## config.mk

```make
export PLATFORM = asap7
export DESIGN_NAME = regfile_wb_arbiter
export DESIGN_NICKNAME = d
export VERILOG_FILES = /design/src/rtl/regfile_wb_arbiter.sv
export SDC_FILE = /design/constraint.sdc
export NUM_CORES = 1
export LEC_CHECK = 0
export ABC_AREA = 1
export BUFFER_PORTS_ARGS = -buffer_cell BUFx2_ASAP7_75t_R
export CORE_UTILIZATION = 45
export CORNER = TC
export DETAILED_ROUTE_END_ITERATION = 8
export PLACE_DENSITY = 0.69
export SYNTH_ARGS = -nofsm -noshare
export SYNTH_HDL_FRONTEND = slang
export SYNTH_SLANG_ARGS = --single-unit
```

## constraint.sdc

```tcl
# times in ps, capacitances in fF
create_clock -name clk -period 480 [get_ports clk]
set_input_delay 0 -clock clk [delete_from_list [all_inputs] [get_ports clk]]
set_output_delay 0 -clock clk [all_outputs]
set_load 2 [all_outputs]
```

## src/rtl/regfile_wb_arbiter.sv

```systemverilog
// Write-back arbiter for the general/float register files.
// It round-robins the writers and tracks pending destinations in a scoreboard.
module regfile_wb_arbiter #(
    parameter int NREQ = 3
) (
    input  logic                 clk,
    input  logic                 rstn,
    input  logic [NREQ-1:0]      req_valid,
    input  logic [NREQ-1:0]      req_fmode,
    input  logic [5*NREQ-1:0]    req_reg,
    input  logic [32*NREQ-1:0]   req_data,
    output logic [NREQ-1:0]      req_ready,
    output logic                 wenable,
    output logic                 wfmode,
    output logic [4:0]           wreg,
    output logic [31:0]          wdata,
    input  logic                 issue_valid,
    input  logic                 issue_fmode,
    input  logic [4:0]           issue_reg,
    input  logic [1:0]           q_fmode,
    input  logic [9:0]           q_reg,
    output logic [1:0]           q_busy
);

    localparam int PW = (NREQ > 1) ? $clog2(NREQ) : 1;

    logic [PW-1:0] rr_ptr;
    logic [PW-1:0] gidx;
    logic          found;
    logic          xfer;
    logic          sel_fmode;
    logic [4:0]    sel_reg;
    logic [31:0]   sel_data;
    logic [63:0]   sb;
    logic [63:0]   sb_next;
    int            idx;

    always_comb begin
        found = 1'b0;
        gidx  = '0;
        idx   = 0;
        for (int k = 0; k < NREQ; k++) begin
            idx = (int'(rr_ptr) + k) % NREQ;
            if (!found && req_valid[idx]) begin
                found = 1'b1;
                gidx  = PW'(idx);
            end
        end
    end

    assign xfer      = found && rstn;
    assign sel_fmode = req_fmode[gidx];
    assign sel_reg   = req_reg[int'(gidx)*5 +: 5];
    assign sel_data  = req_data[int'(gidx)*32 +: 32];

    always_comb begin
        req_ready = '0;
        if (xfer)
            req_ready[gidx] = 1'b1;
    end

    // Issue is applied after the clear so a same-cycle set wins.
    always_comb begin
        sb_next = sb;
        if (xfer)
            sb_next[{sel_fmode, sel_reg}] = 1'b0;
        if (issue_valid && (issue_fmode || issue_reg != 5'd0))
            sb_next[{issue_fmode, issue_reg}] = 1'b1;
    end

    always_comb begin
        q_busy = '0;
        for (int k = 0; k < 2; k++)
            q_busy[k] = sb[{q_fmode[k], q_reg[k*5 +: 5]}];
    end

    always_ff @(posedge clk) begin
        if (!rstn) begin
            wenable <= 1'b0;
            wfmode  <= 1'b0;
            wreg    <= '0;
            wdata   <= '0;
            rr_ptr  <= '0;
            sb      <= '0;
        end else begin
            wenable <= xfer && (sel_fmode || sel_reg != 5'd0);
            sb      <= sb_next;
            if (xfer) begin
                wfmode <= sel_fmode;
                wreg   <= sel_reg;
                wdata  <= sel_data;
                rr_ptr <= (int'(gidx) == NREQ - 1) ? '0 : gidx + 1'b1;
            end
        end
    end

endmodule

```

==> results of run 1 <==
==> worst max-delay path, stage by stage, from the launching register on <==
cell	delay, ps
DFFHQNx1_ASAP7_75t_R	71
BUFx3_ASAP7_75t_R	35
NAND2x2_ASAP7_75t_R	24
NOR2x2_ASAP7_75t_R	16
NOR2x2_ASAP7_75t_R	14
NAND2x2_ASAP7_75t_R	12
NAND2x1_ASAP7_75t_R	13
OAI21x1_ASAP7_75t_R	26
NOR2x2_ASAP7_75t_R	39
BUFx3_ASAP7_75t_R	53
AND3x1_ASAP7_75t_R	42
BUFx2_ASAP7_75t_R	24
==> synth_stat cells, drive strengths merged <==
library cell	count	area, um^2
DFFHQN	105	30.6
AND3	12	1.05
OA211	1	0.117
AO21	85	7.44
BUF	68	5.26
NAND2	88	7.99
NAND3	13	3.40
OR4	6	0.612
AO221	1	0.146
AND5	1	0.292
INV	149	6.66
AO22	22	2.89
AO32	15	1.75
OAI21	73	8.51
OA21	175	17.9
AOI21	90	10.5
AND4	7	0.714
NOR3	2	0.321
NOR2	47	4.29
OR2	1	0.0875
OR3	4	0.350
AND2	11	0.962
OR5	1	0.117
AOI211	1	0.175
==> logic make-up after synthesis <==
kind of cell / after synthesis / synth area share, %
simple gates: 193 / 18.0
compound gates: 463 / 44.0
flops: 105 / 27.3
buf+inv: 217 / 10.6
==> flip-flops by register name, summed over array words and instances (netlist names) <==
register / cells
wfmode: 1
sb: 64
wdata: 32
rr_ptr: 2
wreg: 5
wenable: 1
==> routing by layer <==
layer / routed length, um / part of all wire, %
M2: 1120 / 36
M6: 0 / 0
M4: 441 / 14
M5: 48 / 1.5
M3: 1490 / 48
M7: 0 / 0
==> power breakdown <==
part / leakage [nW] / internal (mW) / switching [mW]
clock network: 3.04 / 0.0815 / 0.0997
logic: 98.2 / 0.290 / 0.386
registers: 23.4 / 0.318 / 0.0140
==> layout make-up <==
cell class	instances	area share (%)
Timing Repair Buffer	378	19.8
Sequential cell	105	21.7
Clock inverter	4	0.755
Multi-Input combinational cell	656	49.3
Clock buffer	11	1.27
Inverter	149	4.75
Tap cell	116	2.40
==> how the worst min path moves through the flow <==
stage | startpoint | end | slack (ps) | cells after the start
6_report | req_data[25] | wdata[25]$_SDFFE_PN0P_ | 3 | 5
2_1_floorplan | issue_reg[1] | sb[61]$_SDFF_PN0_ | 13 | 2
3_3_place_gp | issue_reg[1] | sb[5]$_SDFF_PN0_ | 42 | 3
4_1_cts | req_data[14] | wdata[14]$_SDFFE_PN0P_ | 0.09 | 5
3_5_place_dp | issue_reg[1] | sb[5]$_SDFF_PN0_ | 42 | 3
5_1_grt | req_data[1] | wdata[1]$_SDFFE_PN0P_ | 0.04 | 5
==> cell usage in the layout, fill, tap and decap left out, types with 4 or more instances in the layout <==
| master | Yosys | routed |
|---|---|---|
| DFFHQNx1_ASAP7_75t_R | 105 | 104 |
| OR4x1_ASAP7_75t_R | 6 | 6 |
| OR3x1_ASAP7_75t_R | 4 | 4 |
| AND3x1_ASAP7_75t_R | 12 | 12 |
| INVx1_ASAP7_75t_R | 146 | 145 |
| BUFx3_ASAP7_75t_R | 1 | 11 |
| NAND2x2_ASAP7_75t_R | 5 | 5 |
| BUFx4_ASAP7_75t_R | 0 | 9 |
| NOR2x1_ASAP7_75t_R | 44 | 44 |
| NAND3x2_ASAP7_75t_R | 10 | 10 |
| AO21x1_ASAP7_75t_R | 85 | 85 |
| OA21x2_ASAP7_75t_R | 175 | 175 |
| BUFx2_ASAP7_75t_R | 63 | 365 |
| AND4x1_ASAP7_75t_R | 7 | 7 |
| OAI21x1_ASAP7_75t_R | 73 | 73 |
| AO22x1_ASAP7_75t_R | 22 | 22 |
| NAND2x1_ASAP7_75t_R | 83 | 83 |
| AOI21x1_ASAP7_75t_R | 90 | 90 |
| AND2x2_ASAP7_75t_R | 11 | 11 |
| AO32x1_ASAP7_75t_R | 15 | 15 |
==> stage by stage <==
| step | power, mW | std cells | hold WS (ps) | cell area [um^2] | worst slack, ps |
|---|---|---|---|---|---|
| 6_report | 1.19 | 1419 | 2.77 | 141 | 33.5 |
| 5_1_grt | 1.23 | 1419 | 0.0351 | 141 | 10.2 |
| 4_1_cts | 1.18 | 1413 | 0.0899 | 141 | 17.6 |
| 3_5_place_dp | 0.946 | 1220 | 41.9 | 125 | 31.2 |
| 3_3_place_gp | 0.945 | 1220 | 42.2 | 125 | 37.7 |
| 2_1_floorplan | 0.848 | 978 | 12.8 | 112 | 88.9 |
==> repair_timing <==
| item | in CTS | in global routing |
|---|---|---|
| setup endpoints to repair | 0 | 1 |
| setup buffers | 0 | 0 |
| gates resized for setup | 0 | 1 |
| hold buffers | 178 | 6 |
| hold endpoints to repair | 57 | 6 |
==> results.txt, run 1 <==
- In this run the critical register-to-register path is captured at wenable$_SDFF_PN0_.
- Worst min path class: in -> reg
- Time the worst path needs with I/O delays and setup: 446 ps
* Slew at the pin closest to its max-slew limit: 202 ps
* Filler cell count: 1284
* Number of nets in the layout: 1437
- End point of the critical path: req_ready[0]
* Antenna-violating nets left: 0
- Final Core Density: 57.3%
* Wire per inst: 2.19 um
- For flop-to-flop paths, the worst setup slack is 35 ps.
* M4 track demand over resource in global routing: 5.48%
- Die Footprint: 316 um^2
- Measured in cells, the most critical reg-to-reg path has a length of 11.
- In the final layout, the multi-input gates occupy 69.6 um^2.
- CTS clk-pin slew, worst paths: 34 ps
- Layout Area Growth over Synthesis: 25.8%
- For this configuration, the core starts out at a cell density of 45.6%.
- Via total after detailed routing: 10000
- The flow ran to the end, and the final reports show no timing, DRC or antenna violations.
* First-pass GRT wire length: 4770 um
* Net count after synthesis: 1116
* M3 routing resource usage after global routing: 23.3%
- Data arrival time at the worst-slack endpoint: 446 ps
- The worst setup path is captured at an output pin.
* Total detailed-routing wirelength: 3110 um
- Die extent in y: 17.8 um
- Largest fanout of any net on the critical path: 34
- The most critical setup path has its startpoint at rr_ptr[0]$_SDFFE_PN0P_.
* Syn Std Cell Area: 112 um^2
- The critical path is of the reg -> out type.
- Max-cap violations in this run came to 0.
- In the synthesized netlist, the number of instances is 978.
- The initialized floorplan defines 58 standard-cell rows.
* Longest Clk Path Bufs: 2
- Global routing used 26.4% of the available M2 tracks.
* Slew HR: 36.8%
- Per-instance average area after synthesis: 0.115 um^2
- STA classifies the critical path startpoint as a register.
- The tree is rooted in a BUFx4_ASAP7_75t_R.
* Pwr dens: 8440 nW/um^2
- Maximum number of pins on one net before global-route repair: 65
* Sequential area share after synthesis: 27.3%
* Number of pins with negative max-slew slack in the final report: 0
- Input and output buffers added on the ports amount to 181.
* Via count of the first global-routing pass: 9176
- Cells with a size suffix above 1 make up 46.4% of the layout.
- After routing, the total negative slack on setup checks comes to 0 ps.
- HPWL Detailed: 2120 um
* Number of H-tree levels: 3
- Horizontal extent of the die: 17.8 um
* Length of the first detailed-routing pass in iterations: 4
- CTS tree: done
- Number of buffers inserted during clock tree synthesis: 9
* Clock latency at the later pin of the worst-skew pair: 69 ps
- Num ports: 182
- Across the VDD grid, the largest voltage drop is 3.09 mV.
* Total overflow reported by the global router: 0
- Setup repair after global routing missed its margin: no
- Final worst-path cycle share: 93.0%
- At the end of routability-driven placement, the weighted congestion stood at 0.577.
- The startpoint identified for the worst register-to-register timing path is rr_ptr[0]$_SDFFE_PN0P_.
- Yosys reg bits: 105
- Violation count after the first detailed-route iteration: 148
- Setup violation total in the final timing report: 0
* Data required, critical path: 480 ps
- The sequential cells in the finished layout cover a total of 30.6 um^2.
- Vias per cell: 7.06
* Static leakage: 125 nW
- Most used routing layer: M2
- All-Layer GR Usage: 11.7%
- Between clock sinks in the finished design, the worst skew comes to 5.65 ps.
- The netlist uses 32 different library cells.
- Based on the critical path, the design can be clocked at up to 2240 MHz.
* Count of synthesis-stage warnings from yosys: 1
- In this run the standard cell core region covers 246 um^2.
- For this run, design rule violations remaining after detail routing come to 0.
- ANT cells: 0
* Clk sinks: 105
- The final hold violation count came to 0.
(Power assumes the default switching activity.)
==> run 2: changes to the inputs <==
- clock period: 480 -> 440 ps (I/O delays scaled with it)
==> results.txt, run 2 (synthesized netlist as in run 1, its figures left out) <==
* Outcome: completed
- CTS clk-pin slew, worst paths: 34 ps
- Clk sinks: 105
- At the end of the flow, the number of nets in the layout was 1457.
- For flop-to-flop paths, the worst setup slack is 17 ps.
- In this run the static leakage power is 128 nW.
* Via total after detailed routing: 10300
- For the pin with the worst max-slew slack, the measured transition is 174 ps.
- Final Core Density: 58.0%
- Data arrival time at the worst-slack endpoint: 476 ps
* Area of placed instances: 125 um^2
- Number of pins with negative max-slew slack in the final report: 0
- Summed over all nets, wire length on M4 after detailed routing comes to 485 um.
- After the first detailed-routing iteration, the DRC count stood at 153.
- Detailed placement ended at an HPWL of 2160 um.
- Top register by number of flip-flops: sb
* Maximum number of pins on one net before global-route repair: 46
- Total detailed-routing wirelength: 3210 um
* Total of buffers placed on input and output ports: 181
- Endpoint type of the worst setup path: register
- Wire segments on M3 add up to 1560 um in the final route.
- For this design the top-level I/O count stands at 182.
- The die is 17.8 um tall.
- The first detailed-routing pass took 4 iterations.
- The floorplan has 58 rows.
* M2 WL: 1110 um
* Number of H-tree levels: 3
- Worst voltage drop across the vdd grid: 4.48 mV
* Cell count of the worst hold path: 5
- Per report_power, the clock group accounts for 13.7% of the total.
- Cell area after layout: 143 um^2
- Vias per cell: 7.15
- Longest Clk Path Bufs: 2
- Total overflow reported by the global router: 0
- Setup TNS Final: 0 ps
* Clock Skews: 3.98 ps
* Relative contribution of sequential cells to total power: 27.3%
* Cell internal power dissipation: 0.778 mW
* Worst r2r path cells: 11
- Via count of the first global-routing pass: 9355
* Overall power consumption: 1.33 mW
- Sw Pwr: 0.554 mW
* Die Footprint: 316 um^2
- Slew HR: 45.8%
* Worst min path class: in -> reg
- The critical path is of the reg -> reg type.
* Largest fanout of any net on the critical path: 12
- Clock tree synthesis selected as its root buffer the cell BUFx4_ASAP7_75t_R.
- Antenna-violating nets left: 0
- Data required, critical path: 493 ps
- The area growth from synthesis to layout is 27.2%.
- Setup violations remaining at the end of the flow were counted as 0.
- The congestion estimate from routability-driven global placement came to 0.578.
- Core Footprint: 246 um^2
- Leading cell type in the layout, fill and taps excluded: BUFx2_ASAP7_75t_R
- Horizontal extent of the die: 17.8 um
- Flip-flop count of the largest register after layout: 64
* Largest registers: sb x64, wdata x32, wreg x5
- Fraction of power consumed by combinational cells: 59.0%
- Clock latency at the later pin of the worst-skew pair: 68 ps
- The worst path in the final design needs a cycle of 423 ps, including I/O delays and setup.
- Max Fclk: 2360 MHz
- The final hold violation count is 0.
- Final worst-path cycle share: 96.1%
- Starting density of the core: 45.6%
- TritonCTS built the clock tree.
- Across the run, the number of max-cap violations was 0.
* Startpoint type of the worst setup path: register
- Across every metal layer, demand over resource in global routing totals 11.9%.
* Setup repair after global routing missed its margin: no
- Wire per inst: 2.23 um
- In the final layout, the share of cells above drive strength 1 is 47.4%.
- ANT cells: 0
* Switching portion of total power: 41.6%
* Commonest non-fill, non-tap cells in the layout: BUFx2_ASAP7_75t_R (361), OA21x2_ASAP7_75t_R (175), INVx1_ASAP7_75t_R (145), DFFHQNx1_ASAP7_75t_R (103), AOI21x1_ASAP7_75t_R (90)
- Counting the buffers created by CTS gives 9.
- First-pass GRT wire length: 4850 um
* Pwr dens: 9340 nW/um^2
- Post-detailed-route DRC marker count: 0
- Hold Slack: 3.45 ps
run 2: cell count changes in the layout (fill, tap and decap cells not counted), moves of 2 or more:
cell | previous run | this run
CKINVDCx5p33_ASAP7_75t_R | 2 | 0
NAND2x2_ASAP7_75t_R | 5 | 7
BUFx3_ASAP7_75t_R | 11 | 28
INVx5_ASAP7_75t_R | 1 | 3
BUFx6f_ASAP7_75t_R | 2 | 7
BUFx2_ASAP7_75t_R | 365 | 361
BUFx4f_ASAP7_75t_R | 0 | 2
run 2: final timing paths:
kind,start,endpoint
min reg2reg,sb[49]$_SDFF_PN0_,sb[49]$_SDFF_PN0_
min,req_data[27],wdata[27]$_SDFFE_PN0P_
max reg2reg,rr_ptr[0]$_SDFFE_PN0P_,sb[13]$_SDFF_PN0_
max,rr_ptr[0]$_SDFFE_PN0P_,sb[13]$_SDFF_PN0_
run 2: cell type report:
class | instances | area, um^2
inverter | 149 | 6.69
multi-input combinational | 657 | 69.8
fill | 1290 | 103
tap | 116 | 3.38
sequential | 105 | 30.6
clock buffer | 12 | 1.68
timing repair buffer | 397 | 29.9
clock inverter | 3 | 0.554
run 2: worst max-delay path, cell delays in order (launching register included):
cell                  delay, ps
DFFHQNx2_ASAP7_75t_R         76
BUFx3_ASAP7_75t_R            31
AND5x2_ASAP7_75t_R           53
INVx1_ASAP7_75t_R            27
NAND3x2_ASAP7_75t_R          47
AOI21x1_ASAP7_75t_R          19
AOI21x1_ASAP7_75t_R          25
NOR2x1_ASAP7_75t_R           28
NAND2x1_ASAP7_75t_R          38
BUFx6f_ASAP7_75t_R           31
OAI21x1_ASAP7_75t_R          12
AOI21x1_ASAP7_75t_R          14
run 2: power groups by stage:
| stage | Sequential [mW] | Clock [mW] | Combinational [mW] |
|---|---|---|---|
| after CTS | 0.362 | 0.184 | 0.729 |
| after global routing | 0.364 | 0.193 | 0.816 |
| after global placement | 0.374 | 0 | 0.665 |
| final | 0.363 | 0.183 | 0.786 |
| after floorplan | 0.370 | 0 | 0.555 |
| after detailed placement | 0.374 | 0 | 0.667 |
run 2: per-layer routing:
metal | part of all wire (%) | GRT usage (%) | vias to the layer above
M7 | 0 | 0 | -
M6 | 0 | 0 | 2
M5 | 1.5 | 1.98 | 4
M4 | 15 | 6.38 | 76
M3 | 49 | 24.4 | 766
M2 | 35 | 25.4 | 5469
M1 | - | - | 3974
run 2: what timing repair did:
action                                 CTS  global route
cloned                                   0             1
resized for setup                        3             3
setup endpoints to repair                8            79
hold buffers                           168            12
endpoints found under the hold margin   62            10
pin swaps                                0             6
setup buffers                            0            16
run 2: through the flow:
step / worst slack (ps) / cells
finish: 17.0 / 1439
detailed placement: 5.93 / 1227
global placement: 10.3 / 1227
floorplan: 48.9 / 978
CTS: 2.38 / 1410
global route: 1.49 / 1439
==> run 3: changes to the inputs <==
- ABC_AREA: 1 -> 0
==> results.txt, run 3 <==
- Once layout is complete, the utilization of the core stands at 54.6%.
- Synthesis inferred 105 register bits.
- Setup violations remaining at the end of the flow were counted as 0.
- Worst setup path startpoint: rr_ptr[0]$_SDFFE_PN0P_
- Longest Clk Path Bufs: 2
- Gate count after technology mapping: 1012
* Worst voltage drop across the vdd grid: 3.30 mV
* Commonest non-fill, non-tap cells in the layout: BUFx2_ASAP7_75t_R (297), INVx1_ASAP7_75t_R (129), OA21x2_ASAP7_75t_R (123), AND2x2_ASAP7_75t_R (109), DFFHQNx1_ASAP7_75t_R (105)
- Counting distinct cell types in the post-synthesis netlist gives 30.
- Setup TNS Final: 0 ps
* Starting density of the core: 45.4%
* GPL Wtd Cong: 0.595
* Most numerous cell on the critical path: BUFx2_ASAP7_75t_R
* Max Fclk: 2550 MHz
- Data required, critical path: 498 ps
* Largest registers: sb x64, wdata x32, wreg x5
- Total of buffers placed on input and output ports: 181
- Die extent in y: 17.8 um
- Post-detailed-route DRC marker count: 0
- In this run the biggest area consumer among cell types represents 27.4% of the synthesized area.
- Entering global routing, the biggest net connects 85 pins.
* List of cells traversed by the critical path: INVx1, OAI22x1, OAI21x1, AND2x2, AO32x1, BUFx2, OA21x2, BUFx2
- Multi-input combinational cell area: 69.5 um^2
* Top register by number of flip-flops: sb
- Dividing total power by cell area gives a power density of 5410 nW/um^2.
* ANT cells: 0
* Slowest Stage Delay on Critical Path: 75 ps
- After detailed routing, the average wire length per cell comes to 2.23 um.
- Per-instance average area after synthesis: 0.111 um^2
- Num ports: 182
* Total overflow reported by the global router: 0
- Measured along the x axis, the die boundary spans 17.8 um.
- Once layout is done, the placed cells without fillers occupy 134 um^2.
* CTS tree: done
* Setup repair after global routing missed its margin: no
- The via count of the first global-routing pass came to 9321.
* Endpoint type of the worst setup path: register
* Number of pins with negative max-slew slack in the final report: 0
- Across every metal layer, demand over resource in global routing totals 11.3%.
* Final Hold Viols: 0
- Antenna-violating nets left: 0
- The register with the most flip-flops in the layout has 64 of them.
- After legalization and detailed placement, the total HPWL measured 2170 um.
- By area the synthesized netlist is led by DFFHQNx1_ASAP7_75t_R (27%), OA21x2_ASAP7_75t_R (11%), OA211x2_ASAP7_75t_R (8.9%).
* Net count after synthesis: 1150
- In this run the register-to-register setup slack is 48 ps.
- The H-tree was split into 3 levels.
- Summed over all cells, the static leakage comes to 122 nW.
* Total detailed-routing wirelength: 3070 um
- The final layout contains 1393 nets.
- Post-CTS Repair Setup Buffers: 0
* Startpoint type of the worst setup path: register
- R2R Path End: wdata[13]$_SDFFE_PN0P_
- Worst slack at placement: 82.2 ps
* Sequential area share after synthesis: 27.4%
* Leading cell type in the layout, fill and taps excluded: BUFx2_ASAP7_75t_R
- Largest fanout of any net on the critical path: 32
- Sequential cell area: 30.6 um^2
* Most common flop cell mapped by yosys: DFFHQNx1_ASAP7_75t_R
- For this block, the via count after detailed routing is 10300.
- Layout cell share with drive strength beyond 1: 51.9%
* Count of synthesis-stage warnings from yosys: 1
* Outcome: completed
- Slew at the pin closest to its max-slew limit: 204 ps
* Slew HR: 36.4%
* CTS clk-pin slew, worst paths: 32 ps
- Slowest cell on the critical path: AND2x2_ASAP7_75t_R
- The worst register-to-register path begins at rr_ptr[0]$_SDFFE_PN0P_.
- Most common cell in the synthesized netlist: INVx1_ASAP7_75t_R
* Clk sinks: 105
- The total area inside the core boundary comes to 246 um^2.
- The critical path is of the reg -> reg type.
- At the later pin of the worst-skew pair, clock insertion delay measures 68 ps.
- The tightest hold path in the finished design has a slack of 3.16 ps.
- After synthesis the cells add up to 112 um^2.
- The first routing iteration left 248 violations.
- Time the worst path needs with I/O delays and setup: 392 ps
- Counting flops with an async set or reset pin after synthesis yields a share of 0%.
* Standard-cell row count: 58
- Worst r2r path cells: 8
* Data arrival time at the worst-slack endpoint: 450 ps
* Layout Area Growth over Synthesis: 20.0%
- Filler cell count: 1385
- Top cell type by total area after synthesis: DFFHQNx1_ASAP7_75t_R
* Clock Skews: 4.56 ps
- Length of the first detailed-routing pass in iterations: 4
* Final worst-path cycle share: 89.2%
* Number of buffers inserted during clock tree synthesis: 9
* First-pass GRT wire length: 4680 um
* Leading post-synthesis cells by instance count: INVx1_ASAP7_75t_R (129), OA21x2_ASAP7_75t_R (123), AND2x2_ASAP7_75t_R (109)
- Max capacitance violation total: 0
- Setup slack closes at 47.6 ps.
* Die Footprint: 316 um^2
- Once placement finished, the instance area stood at 124 um^2.
- Clock Root Buffer: BUFx4_ASAP7_75t_R
- The worst hold path belongs to the class in -> reg.
- Vias per cell: 7.49
* End point of the critical path: wdata[13]$_SDFFE_PN0P_
run 3: changes by cell type in the layout (fill, tap and decap cells not counted), sizes merged, moves of 21 or more:
cell   delta
OR4      +68
AOI21    -84
OA211    +84
BUF      -86
OA21     -52
AND3     +38
AO22     -22
AND2     +98
NAND2    -21
OR3      +33
OAI21    -69
AO21     -29
run 3: metrics by stage:
stage,total power [mW],std cells
final,0.726,1376
after global routing,0.745,1376
after CTS,0.724,1376
after detailed placement,0.543,1244
after global placement,0.543,1244
after floorplan,0.495,1012
run 3: how the worst min path moves through the flow:
stage / start / cells after the start / to / slack [ps]
5_1_grt: req_data[10] / 5 / wdata[10]$_SDFFE_PN0P_ / 0.7
4_1_cts: req_reg[10] / 5 / wreg[0]$_SDFFE_PN0P_ / 0.5
3_3_place_gp: req_data[68] / 3 / wdata[4]$_SDFFE_PN0P_ / 49
6_report: req_reg[10] / 5 / wreg[0]$_SDFFE_PN0P_ / 3
3_5_place_dp: req_data[68] / 3 / wdata[4]$_SDFFE_PN0P_ / 49
2_1_floorplan: q_fmode[0] / 2 / q_busy[0] / 30
run 3: report_power, final:
part	internal (mW)	switching [mW]	total [mW]
logic	0.127	0.130	0.257
registers	0.297	0.00731	0.304
clock network	0.0591	0.106	0.165
total	0.483	0.243	0.726
run 3: kinds of logic after synthesis:
family,after synthesis,synth area share [%]
AND/OR/NAND/NOR,376,30.5
AO/OA/AOI/OAI,321,31.6
buffers and inverters,210,10.5
flip-flops,105,27.4
run 3: final cells by class:
type	instances	area share [%]
clock buffer	11	0.923
clock inverter	5	0.576
inverter	130	4.25
multi-input combinational	697	51.7
sequential	105	22.8
tap	116	2.52
timing repair buffer	312	17.2
run 3: worst max-delay path, delay by kind of cell (launching register included):
kind,cells,cell delay (ps)
flops,1,71
simple gates,1,75
buf+inv,3,65
compound gates,4,161
run 3: what timing repair did:
action / 4_1_cts / 5_1_grt
hold buffers: 116 / 0
resized for setup: 0 / 0
endpoints found under the hold margin: 45 / 0
run 3: per-layer routing:
layer	GRT usage [%]	part of all wire (%)	vias to the layer above	routed length (um)
M1	-	-	4061	-
M2	25.4	37	5432	1150
M3	22.2	47	741	1450
M4	5.52	13	72	407
M5	2.19	2.2	0	67
M6	0	0	0	0
M7	0	0	-	0
